File: config.mk
export PLATFORM = asap7
export DESIGN_NAME = seven_seg_capture
export DESIGN_NICKNAME = d
export VERILOG_FILES = /design/src/rtl/seven_seg_capture.sv
export SDC_FILE = /design/constraint.sdc
export NUM_CORES = 1
export LEC_CHECK = 0
export CAP_MARGIN = 20
export CORE_ASPECT_RATIO = 2
export CORE_MARGIN = 0.5
export CORE_UTILIZATION = 55
export CORNER = WC
export CTS_CLUSTER_DIAMETER = 25
export DETAILED_ROUTE_END_ITERATION = 10
export DONT_BUFFER_PORTS = 1
export GPL_ROUTABILITY_DRIVEN = 0
export MAX_ROUTING_LAYER = M5
export PLACE_DENSITY = 0.84
export SLEW_MARGIN = 20
export SYNTH_ARGS = -nofsm -noshare
export SYNTH_HDL_FRONTEND = slang
export SYNTH_SLANG_ARGS = --single-unit
export TNS_END_PERCENT = 20
File: constraint.sdc
# times in ps, capacitances in fF
create_clock -name clk -period 760 [get_ports clk]
set_input_delay 0 -clock clk [delete_from_list [all_inputs] [get_ports clk]]
set_output_delay 0 -clock clk [all_outputs]
set_load 1 [all_outputs]
File: src/rtl/seven_seg_capture.sv
// Samples a multiplexed active-low 7-segment display bus and rebuilds full 4-digit frames.
// A digit is captured once its {an,seg,dp} pattern has held for SETTLE cycles.
module seven_seg_capture #(
    parameter int unsigned SETTLE = 4
) (
    input  logic        clk,
    input  logic        reset,
    input  logic [3:0]  an,
    input  logic [6:0]  seg,
    input  logic        dp,
    output logic [15:0] digits,
    output logic [3:0]  dps,
    output logic        valid,
    output logic        err
);
    localparam logic [7:0]  SETTLE_LAST = 8'(SETTLE - 1);
    localparam logic [11:0] IDLE_PAT    = {4'hF, 7'h7F, 1'b1};

    logic [11:0] prev_q, prev_d;
    logic [7:0]  cnt_q, cnt_d;
    logic        armed_q, armed_d;
    logic [15:0] shadow_q, shadow_d;
    logic [3:0]  sdp_q, sdp_d;
    logic [3:0]  seen_q, seen_d;
    logic        ferr_q, ferr_d;
    logic [15:0] digits_q, digits_d;
    logic [3:0]  dps_q, dps_d;
    logic        valid_q, valid_d;
    logic        err_q, err_d;

    logic [3:0]  code;
    logic        code_bad;
    logic [2:0]  lows;
    logic        change;
    logic        at_point;

    always_comb begin
        code     = 4'hE;
        code_bad = 1'b0;
        case (seg)
            7'b0000001: code = 4'h0;
            7'b1001111: code = 4'h1;
            7'b0010010: code = 4'h2;
            7'b0000110: code = 4'h3;
            7'b1001100: code = 4'h4;
            7'b0100100: code = 4'h5;
            7'b0100000: code = 4'h6;
            7'b0001111: code = 4'h7;
            7'b0000000: code = 4'h8;
            7'b0000100: code = 4'h9;
            7'b1111111: code = 4'hF;
            default:    code_bad = 1'b1;
        endcase
    end

    always_comb begin
        lows = '0;
        for (int unsigned i = 0; i < 4; i++) begin
            lows = lows + {2'b00, ~an[i]};
        end
    end

    always_comb begin
        prev_d   = {an, seg, dp};
        change   = prev_d != prev_q;
        cnt_d    = change ? '0 : ((cnt_q == 8'hFF) ? cnt_q : cnt_q + 8'd1);
        armed_d  = armed_q | change;
        // cnt_d is this cycle's count, so SETTLE=1 fires in the change cycle itself
        at_point = armed_d && (cnt_d == SETTLE_LAST);
        shadow_d = shadow_q;
        sdp_d    = sdp_q;
        seen_d   = seen_q;
        ferr_d   = ferr_q;
        digits_d = digits_q;
        dps_d    = dps_q;
        err_d    = err_q;
        valid_d  = 1'b0;

        if (at_point && lows != 3'd0) begin
            armed_d = 1'b0;
            if (lows == 3'd1) begin
                for (int unsigned i = 0; i < 4; i++) begin
                    if (!an[i]) begin
                        shadow_d[4*i +: 4] = code;
                        sdp_d[i]           = ~dp;
                        seen_d[i]          = 1'b1;
                    end
                end
                if (code_bad) begin
                    ferr_d = 1'b1;
                end
            end else begin
                ferr_d = 1'b1;
            end
        end

        if (seen_d == 4'hF) begin
            digits_d = shadow_d;
            dps_d    = sdp_d;
            err_d    = ferr_d;
            valid_d  = 1'b1;
            seen_d   = '0;
            ferr_d   = 1'b0;
        end
    end

    always_ff @(posedge clk or posedge reset) begin
        if (reset) begin
            prev_q   <= IDLE_PAT;
            cnt_q    <= '0;
            armed_q  <= 1'b1;
            shadow_q <= '1;
            sdp_q    <= '0;
            seen_q   <= '0;
            ferr_q   <= 1'b0;
            digits_q <= '1;
            dps_q    <= '0;
            valid_q  <= 1'b0;
            err_q    <= 1'b0;
        end else begin
            prev_q   <= prev_d;
            cnt_q    <= cnt_d;
            armed_q  <= armed_d;
            shadow_q <= shadow_d;
            sdp_q    <= sdp_d;
            seen_q   <= seen_d;
            ferr_q   <= ferr_d;
            digits_q <= digits_d;
            dps_q    <= dps_d;
            valid_q  <= valid_d;
            err_q    <= err_d;
        end
    end

    assign digits = digits_q;
    assign dps    = dps_q;
    assign valid  = valid_q;
    assign err    = err_q;
endmodule

* Word level (Yosys, flattened, before mapping)
Index checks and enable logic that the tools add are counted.
** Storage, ports and cells
- Input port bits :: 14
- Logic and storage cells :: 69
- Register bits after elaboration :: 68
** Operators by class
- $add $sub $neg :: 4
- Reduce and logical (&&, ||, !) cells :: 5
- Bitwise gates (word level) :: 6
- Equal/unequal tests :: 15
- Mux-type cells :: 28
** Operators with widths (count)
- 4-bit case mux with 11 select lines :: 1
- 4-bit 2-to-1 mux :: 9
- 16-bit 2-to-1 mux :: 2
- 7-bit == test, second input constant :: 3
- 8-bit 2-to-1 mux :: 2
- 7-bit by 3-bit == test with 1-bit output, second input constant :: 2
- 7-bit by 6-bit == test with 1-bit output, second input constant :: 2
- 1-bit 2-to-1 mux :: 14
- 12-bit != test :: 1
- 11-bit OR reduction :: 1
- 8-bit by 1-bit adder with 8-bit output, second input constant :: 1
- 8-bit by 2-bit == test with 1-bit output, second input constant :: 1
- 8-bit == test, second input constant :: 1
- 7-bit by 1-bit == test with 1-bit output, second input constant :: 1
- 7-bit by 4-bit == test with 1-bit output, second input constant :: 1
- 7-bit by 5-bit == test with 1-bit output, second input constant :: 1
- 7-bit logical NOT :: 1
- 1-bit NOT :: 5
- 4-bit == test, second input constant :: 1
- 2-bit by 1-bit adder with 3-bit output :: 1
- 3-bit by 1-bit adder with 3-bit output :: 1
- 3-bit by 1-bit == test with 1-bit output, second input constant :: 1
- 3-bit nonzero test :: 1
- 1-bit by 1-bit adder with 2-bit output :: 1
- other kinds (2) :: 3

* Logic depth before layout (Yosys ltp)
Gate-level depths: netlist of run 1.
- Depth in word-level cells :: 9
- Mapped depth :: 10
- Mapped depth without buffers :: 8

* Worst setup path before layout of run 1
Ideal clock, no wire load.
- Path kind :: register to register
- From :: reg cnt_q[3]
- To :: reg digits_q[3], in the netlist digits[3]
- Buffers on the path :: 1
- Library setup time :: 34.0 ps
- Required time :: 726.0 ps
- Data arrival time :: 560.9 ps
- Setup slack :: 165.1 ps
- Stages on the path, launching flop included :: 9
- Path through :: DFFASRHQNx1 OR5x1 OR3x1 AND3x1 OR5x1 AOI22x1 BUFx6f AO31x2 OA21x2
** On the way
- Longest elaborated chain between the ends :: 8
** Ends and longest elaborated chain
- from (decl) :: line 20 : logic [7:0] cnt_q, cnt_d;
- from (signal assigned) :: line 122 : cnt_q <= cnt_d;
- 8-bit by 1-bit adder with 8-bit output / 8-bit == test (equally long branches) :: line 66 : cnt_d = change ? '0 : ((cnt_q == 8'hFF) ? cnt_q : cnt_q + 8'd1);
- 8-bit 2-to-1 mux (*) (2 in a row) :: line 66
- 8-bit by 2-bit == test with 1-bit output (*) :: line 69 : at_point = armed_d && (cnt_d == SETTLE_LAST);
- 1-bit logical AND (*) :: line 69
- 1-bit logical AND (*) :: line 79 : if (at_point && lows != 3'd0) begin
- 4-bit 2-to-1 mux :: line 79
- 4-bit == test :: line 97 : if (seen_d == 4'hF) begin
- to (signal assigned) :: line 128 : digits_q <= digits_d;
- to (decl) :: line 26 : logic [15:0] digits_q, digits_d;
Mark *: on every way between the ends. The rest lies on a longest branch, timed or not.
A chain may end at the register's enable or synchronous reset.

* Final worst setup path of run 1
- From :: reg cnt_q[0]
- To :: reg digits_q[7], in the netlist digits[7]
Same word-level chain as after synthesis.

==> impl_metrics.ini, run 1 <==
[clock_network]
cts_tree = built
clock_latency_ps = 91
clockBufferDepth = 2
cts_root_buf = BUFx4
cts_setup_buffers = 0
ctsHoldBuffers = 64
clkSinkCount = 68
numCtsBuffers = 9
cts.clk_slew.worst_paths_ps = 30
cts_max_level = 3

[logic_synthesis]
synth.distinct_cells = 35
synth_area_leader_cell = DFFASRHQNx1
synth_top_cell_area_share = 0.478
ys_warn_count = 1
ys_ff_latch = 68
postSynthCellCount = 329
yosysMostFrequentCell = DFFASRHQNx1
ys_top_cells_by_area = DFFASRHQNx1 48%, AO31x2 8.2%, OA21x2 7.2%
synthFlopType = DFFASRHQNx1
netlist_area_sq_um = 53.9
yosysSeqAreaShare = 0.478
syn_avg_cell_area_sq_um = 0.164
async_reset_ff_frac = 1.00
synth_commonest_cells = 68 x DFFASRHQNx1, 41 x INVx1, 38 x OA21x2, 25 x NAND2x1, 19 x AO31x2

[setup_path]
crit_fanout = 13
crit_type = reg -> reg
critPathLaunchType = register
slowest_stage = DFFASRHQNx1
critical_path_arrival_ps = 768
worstPathCellList = OR5x1 -> OR3x1 -> AND3x1 -> OR5x1 -> AOI22x1 -> BUFx5 -> AO31x2 -> OA21x2
required_ps = 821
cpMostUsedCell = OR5x1
end_kind = register
rrSetupSlack_ps = 53
cp_slowest_stage_delay_ps = 134

[floorplanning]
initial_core_util = 0.567
die_w_microns = 8.00
die-area_sq_um = 120
io_pins = 36
rows = 51
die-height_microns = 15.0
core-area_sq_um = 95.2

[sta]
relSlewSlack = 0.305
timing.final.crit_share = 0.930
maxSlewViolCount = 0
max_freq_mhz = 1410
tightest_slew_ps = 222
period_needed_ps = 707
tns_ps = 0
hold_viol = 0
fin_skew_ps = 7.93
fin_hold_ws_ps = 6.62
grt_setup_unrepaired = no
setup_viol = 0

[drt]
ant_nets = 0
first_pass_iters = 4
num_vias = 3603
routed_wl_microns = 1050
drtIter0Drc = 88
wl_per_cell_microns = 1.88
drc_errors = 0
avgViaCountPerCell = 6.43

[grt]
track_usage = 0.148
grt_max_degree = 42
grt_pass1_vias = 3409
gr-total-overflow = 0
grt_pass1_wl_microns = 1690

[final_layout]
areaGrowthSynthToFinish_pct = 19.3
drive_gt1_frac = 0.365
stdcell_count = 560
fill_cells = 455
finalNetCount = 469
finalInstanceArea_sq_um = 64.4
antenna_cells = 0

[power]
switching_share = 0.255
p_int_mw = 0.0986
p_comb_frac = 0.106
p_switching_mw = 0.0341
power_frac_seq = 0.465
vdd_drop_max_v = 0.000714
finalPower_mw = 0.133
pwr-share-clk = 0.428
p_leak_nw = 647
p_per_area_nw_per_um2 = 2070

[outcome]
status = finished clean

[place]
post-dp-hpwl_microns = 707
place_area_sq_um = 57.9
placed_cells_incl_taps = 482
numPortBuffers = 0

[min_path]
worstHoldPathType = in -> reg

[job]
drv_cap = 0
cell usage in the layout, fill, tap and decap left out, types with 4 or more instances in the layout:
cell type / n
AO31x2: 19
OR4x1: 17
OR3x1: 12
OA21x2: 38
TIEHIx1: 68
NOR3x1: 4
AND3x1: 6
XNOR2x1: 7
XNOR2x2: 8
BUFx4: 9
AO21x1: 6
AOI21x1: 7
DFFASRHQNx1: 68
BUFx2: 69
NAND2x1: 25
NOR2x1: 11
AND5x1: 5
OR5x1: 6
INVx1: 40
BUFx8: 5
stage by stage:
stage,setup WS (ps),utilization
floorplan,165,-
global placement,71.0,0.608
detailed placement,59.6,0.608
CTS,56.8,0.676
global route,34.9,0.676
finish,53.0,0.676
critical path: cells and delay by family (launching register included):
| family | cells | cell delay (ps) |
|---|---|---|
| flops | 1 | 134 |
| simple gates | 4 | 287 |
| buf+inv | 1 | 89 |
| compound gates | 3 | 163 |
sequential cells by signal (all words and copies together), names as in the netlist:
| name | flops |
|---|---|
| digits | 16 |
| shadow_q | 16 |
| prev_q | 12 |
| cnt_q | 8 |
| dps | 4 |
| sdp_q | 4 |
| seen_q | 4 |
| armed_q | 1 |
| err | 1 |
| ferr_q | 1 |
| valid | 1 |
path summary, 6_finish.rpt:
path | cells after the start | to | startpoint
max | 8 | digits[7] | cnt_q[0]
min | 3 | shadow_q[13] | seg[2]
max reg2reg | 8 | digits[7] | cnt_q[0]
min reg2reg | 1 | armed_q | armed_q
max in group asynchronous | 5 | shadow_q[2] | reset
min in group asynchronous | 5 | cnt_q[1] | reset
layer usage:
layer  GRT usage  routed length [microns]
M7             -                        0
M6             -                        0
M5        0.0413                       42
M4        0.0300                       97
M2         0.218                      298
M3         0.260                      615
final cells by class:
class / count / area [sq um] / share of cell area
clock buffers: 13 / 1.62 / 0.0251
clock inverters: 1 / 0.0729 / 0.00113
multi-input cells: 194 / 23.6 / 0.367
well taps: 102 / 2.97 / 0.0462
tie cells: 68 / 2.97 / 0.0462
flip-flops and latches: 68 / 25.8 / 0.401
repair buffers: 72 / 5.41 / 0.0841
inverters: 42 / 1.91 / 0.0297
power by group through the flow:
stage | clock network, mW | registers [mW] | logic, mW
global placement | 0 | 0.0637 | 0.00867
finish | 0.0571 | 0.0620 | 0.0142
global route | 0.0604 | 0.0620 | 0.0148
floorplan | 0 | 0.0637 | 0.0102
CTS | 0.0571 | 0.0620 | 0.0138
detailed placement | 0 | 0.0637 | 0.00879
cells by family after synthesis:
logic type             Yosys count  synth area share
AO/OA/AOI/OAI                   79             0.204
XOR/XNOR                        17            0.0524
buffers and inverters           66            0.0833
flip-flops                      68             0.478
other                            1          0.000811
AND/OR/NAND/NOR                 98             0.182
Note: power is estimated with default switching activity, not from simulation.
==> inputs of run 2 (changes only) <==
Settings changed: MAX_ROUTING_LAYER M5 to not set.
==> impl_metrics.ini, run 2 (synthesis gave the netlist of run 1 again) <==
[sta]
maxSlewViolCount = 0
tightest_slew_ps = 230
fin_skew_ps = 7.00
grt_setup_unrepaired = no
relSlewSlack = 0.282
max_freq_mhz = 1420
hold_viol = 0
tns_ps = 0
timing.final.crit_share = 0.929
period_needed_ps = 706
setup_viol = 0

[floorplanning]
rows = 51
core-area_sq_um = 95.2
die-height_microns = 15.0
io_pins = 36
die_w_microns = 8.00
die-area_sq_um = 120
initial_core_util = 0.567

[grt]
grt_pass1_vias = 3466
gr-total-overflow = 0
grt_max_degree = 40
track_usage = 0.116
grt_pass1_wl_microns = 1740

[power]
p_comb_frac = 0.107
p_int_mw = 0.0962
p_per_area_nw_per_um2 = 2080
p_leak_nw = 646
pwr-share-clk = 0.428
vdd_drop_max_v = 0.000762
power_frac_seq = 0.464
p_switching_mw = 0.0367
switching_share = 0.275

[min_path]
holdCritStartpoint = seg[2]
worstHoldPathType = in -> reg
hold_path_end = shadow_q[13]
min_delay_path_depth = 3

[setup_path]
end_kind = register
slowest_stage = DFFASRHQNx1
crit_type = reg -> reg
r2r_start = cnt_q[3]
rrSetupSlack_ps = 54
required_ps = 822
r2r_cells = 8
worstPathCellList = OR5x1 -> OR3x1 -> AND3x1 -> OR4x1 -> NAND2x2 -> BUFx3 -> AO31x2 -> OA21x2
critical_path_arrival_ps = 768
worstReg2RegEnd = digits[6]
critPathLaunchType = register
crit_fanout = 13
cp_slowest_stage_delay_ps = 128

[drt]
wl_m3_microns = 644
routed_wl_microns = 1110
m2Wirelength_microns = 321
dr.max_layer_used = M5
avgViaCountPerCell = 6.42
ant_nets = 0
drc_errors = 0
wl_per_cell_microns = 1.97
num_vias = 3609
wl_m4_microns = 91
drtIter0Drc = 65
first_pass_iters = 4

[clock_network]
cts_tree = built
clockBufferDepth = 2
clkSinkCount = 68
ctsHoldBuffers = 64
cts.clk_slew.worst_paths_ps = 33
cts_setup_buffers = 0
cts_root_buf = BUFx4
numCtsBuffers = 9
clock_latency_ps = 92
cts_max_level = 3

[job]
drv_cap = 0

[place]
place_area_sq_um = 57.9
post-dp-hpwl_microns = 705
numPortBuffers = 0

[final_layout]
areaGrowthSynthToFinish_pct = 19.3
antenna_cells = 0
finalInstanceArea_sq_um = 64.3
final_core_util = 0.676
final_common_cell = BUFx2
layout_common_cells = 71 x BUFx2, 68 x DFFASRHQNx1, 68 x TIEHIx1
finalNetCount = 469
drive_gt1_frac = 0.367

[outcome]
status = finished clean
## run 2: cell count changes in the layout (fill, tap and decap cells not counted)
cell and delta:
BUFx2 +2, BUFx8 -5, BUFx10 +2, INVx3 +2, BUFx6f +1
## run 2: worst max-delay path, delay by kind of cell, from the launching register on
| family | cells | cell delay [ps] |
|---|---|---|
| compound gates | 2 | 72 |
| simple gates | 5 | 397 |
| flops | 1 | 128 |
| buf+inv | 1 | 74 |
## run 2: metrics by stage
step	setup WS, ps	hold WS (ps)	power [mW]	instances
2_1_floorplan	165	-18.9	0.0739	396
3_3_place_gp	69.9	-18.6	0.0723	482
3_5_place_dp	63.1	-18.6	0.0725	482
4_1_cts	57.4	0.281	0.133	562
5_1_grt	33.4	0.222	0.137	562
6_report	54.3	3.00	0.133	562
## run 2: area by class of cell
class | instances | area, sq um
Clock buffer | 13 | 1.47
Clock inverter | 3 | 0.219
Fill cell | 451 | 30.9
Inverter | 42 | 1.91
Multi-Input combinational cell | 194 | 23.6
Sequential cell | 68 | 25.8
Tap cell | 102 | 2.97
Tie cell | 68 | 2.97
Timing Repair Buffer | 72 | 5.38
## run 2: worst max path at each step
stage / startpoint / endpoint / cells past startpoint
floorplan: cnt_q[3] / digits[3] / 8
global placement: cnt_q[0] / digits[6] / 8
finish: cnt_q[3] / digits[6] / 8
detailed placement: cnt_q[0] / digits[9] / 8
CTS: cnt_q[0] / digits[6] / 8
global route: cnt_q[0] / digits[4] / 8
## run 2: per-layer routing
layer  track usage  vias to the layer above
M1               -                     1299
M2           0.217                     2008
M3           0.270                      252
M4          0.0297                       50
M5          0.0448                        0
M6               0                        0
M7               0                        -
## run 2: power groups by stage
stage | Clock [mW] | Sequential [mW] | Combinational (mW)
after global routing | 0.0602 | 0.0620 | 0.0149
after detailed placement | 0 | 0.0637 | 0.00878
after CTS | 0.0573 | 0.0620 | 0.0138
final | 0.0572 | 0.0620 | 0.0143
after global placement | 0 | 0.0637 | 0.00867
after floorplan | 0 | 0.0637 | 0.0102
==> inputs of run 3 (changes only) <==
--- a/config.mk
+++ b/config.mk
@@ -11,5 +11,4 @@
 export CORE_UTILIZATION = 55
 export CORNER = WC
-export CTS_CLUSTER_DIAMETER = 25
 export DETAILED_ROUTE_END_ITERATION = 10
 export DONT_BUFFER_PORTS = 1
==> constraint.sdc (replaced) <==
# times in ps, capacitances in fF
create_clock -name clk -period 760 [get_ports clk]
set_input_delay 190 -clock clk [delete_from_list [all_inputs] [get_ports clk]]
set_output_delay 190 -clock clk [all_outputs]
set_load 10 [all_outputs]
==> impl_metrics.ini, run 3 (synthesis gave the netlist of run 1 again) <==
[floorplanning]
initial_core_util = 0.567
io_pins = 36
core-area_sq_um = 95.2
die-area_sq_um = 120
die-height_microns = 15.0
rows = 51
die_w_microns = 8.00

[sta]
max_freq_mhz = 1500
setup_viol = 0
relSlewSlack = 0.313
period_needed_ps = 666
hold_viol = 0
timing.final.crit_share = 0.877
tightest_slew_ps = 220
tns_ps = 0
fin_hold_ws_ps = 70.9
grt_setup_unrepaired = no
maxSlewViolCount = 0
fin_skew_ps = 6.18

[setup_path]
cp_slowest_stage_delay_ps = 136
critPathLaunchType = register
slowest_stage = DFFASRHQNx1
path_buf_inv = 1
required_ps = 819
rrSetupSlack_ps = 94
critPathTopFamily = simple AND/OR/NAND/NOR gates
crit_fanout = 8
critical_path_arrival_ps = 725
worstPathCellList = OR5x1 -> OR3x1 -> AND3x1 -> OR4x1 -> NAND2x1 -> BUFx2 -> AO31x2 -> OA21x2
end_kind = register
crit_type = reg -> reg

[clock_network]
numCtsBuffers = 9
cts_tree = built
cts.clk_slew.worst_paths_ps = 31
cts_resized = 0
cts_root_buf = BUFx4
cts_max_level = 3
clockBufferDepth = 2
ctsHoldBuffers = 0
clock_latency_ps = 89
clkSinkCount = 68
cts_setup_buffers = 0

[place]
post-dp-hpwl_microns = 715
numPortBuffers = 0

[grt]
grt_max_degree = 53
grt_pass1_wl_microns = 1500
grt_pass1_vias = 3052
gr-total-overflow = 0
track_usage = 0.0998

[power]
p_per_area_nw_per_um2 = 2180
p_leak_nw = 602
vdd_drop_max_v = 0.000604

[drt]
avgViaCountPerCell = 6.42
routed_wl_microns = 928
ant_nets = 0
num_vias = 3203
wl_per_cell_microns = 1.86
first_pass_iters = 3
drc_errors = 0
drtIter0Drc = 106

[final_layout]
layout_common_cells = 68 x DFFASRHQNx1, 68 x TIEHIx1, 40 x INVx1
drive_gt1_frac = 0.267
fill_cells = 458
areaGrowthSynthToFinish_pct = 11.4
final_core_util = 0.631
antenna_cells = 0
finalNetCount = 407

[outcome]
status = finished clean

[min_path]
worstHoldPathType = in -> reg

[job]
drv_cap = 0
## run 3: cell types whose count changed in the layout (fill, tap and decap cells not counted)
cell	change
INVx3	-3
BUFx3	+1
BUFx5	-1
BUFx2	-64
BUFx8	+2
BUFx6f	+2
## run 3: report_power, final
group          internal [mW]  switching [mW]
logic                0.00302         0.00556
registers             0.0614        0.000410
clock network         0.0341          0.0260
## run 3: final timing paths
check,startpoint,endpoint,cells past startpoint
min in group asynchronous,reset,dps[3],1
max in group asynchronous,reset,prev_q[10],2
hold reg to reg,armed_q,armed_q,1
setup reg to reg,cnt_q[0],digits[3],8
setup / recovery,cnt_q[0],digits[3],8
hold / removal,dp,prev_q[0],0
## run 3: per-stage QoR
| stage | power [mW] | setup slack (ps) | instance area (sq um) | cells |
|---|---|---|---|---|
| 6_report | 0.131 | 93.7 | 60.1 | 499 |
| 5_1_grt | 0.135 | 78.1 | 60.1 | 499 |
| 4_1_cts | 0.131 | 95.7 | 60.1 | 499 |
| 3_5_place_dp | 0.0725 | 49.6 | 58.2 | 484 |
| 3_3_place_gp | 0.0724 | 56.4 | 58.2 | 484 |
| 2_1_floorplan | 0.0739 | 32.2 | 56.9 | 396 |
## run 3: layout make-up
type / instances / area (sq um) / share of cell area
flip-flops and latches: 68 / 25.8 / 0.429
multi-input cells: 194 / 23.6 / 0.393
well taps: 102 / 2.97 / 0.0495
tie cells: 68 / 2.97 / 0.0495
inverters: 42 / 1.91 / 0.0318
clock buffers: 15 / 1.82 / 0.0303
repair buffers: 10 / 0.977 / 0.0163
## run 3: metal layers
layer	vias up	global-route usage	wire length [microns]
M7	-	0	0
M3	190	0.234	550
M6	0	0	0
M5	0	0.0406	36
M1	1176	-	-
M4	41	0.0246	78
M2	1796	0.182	262
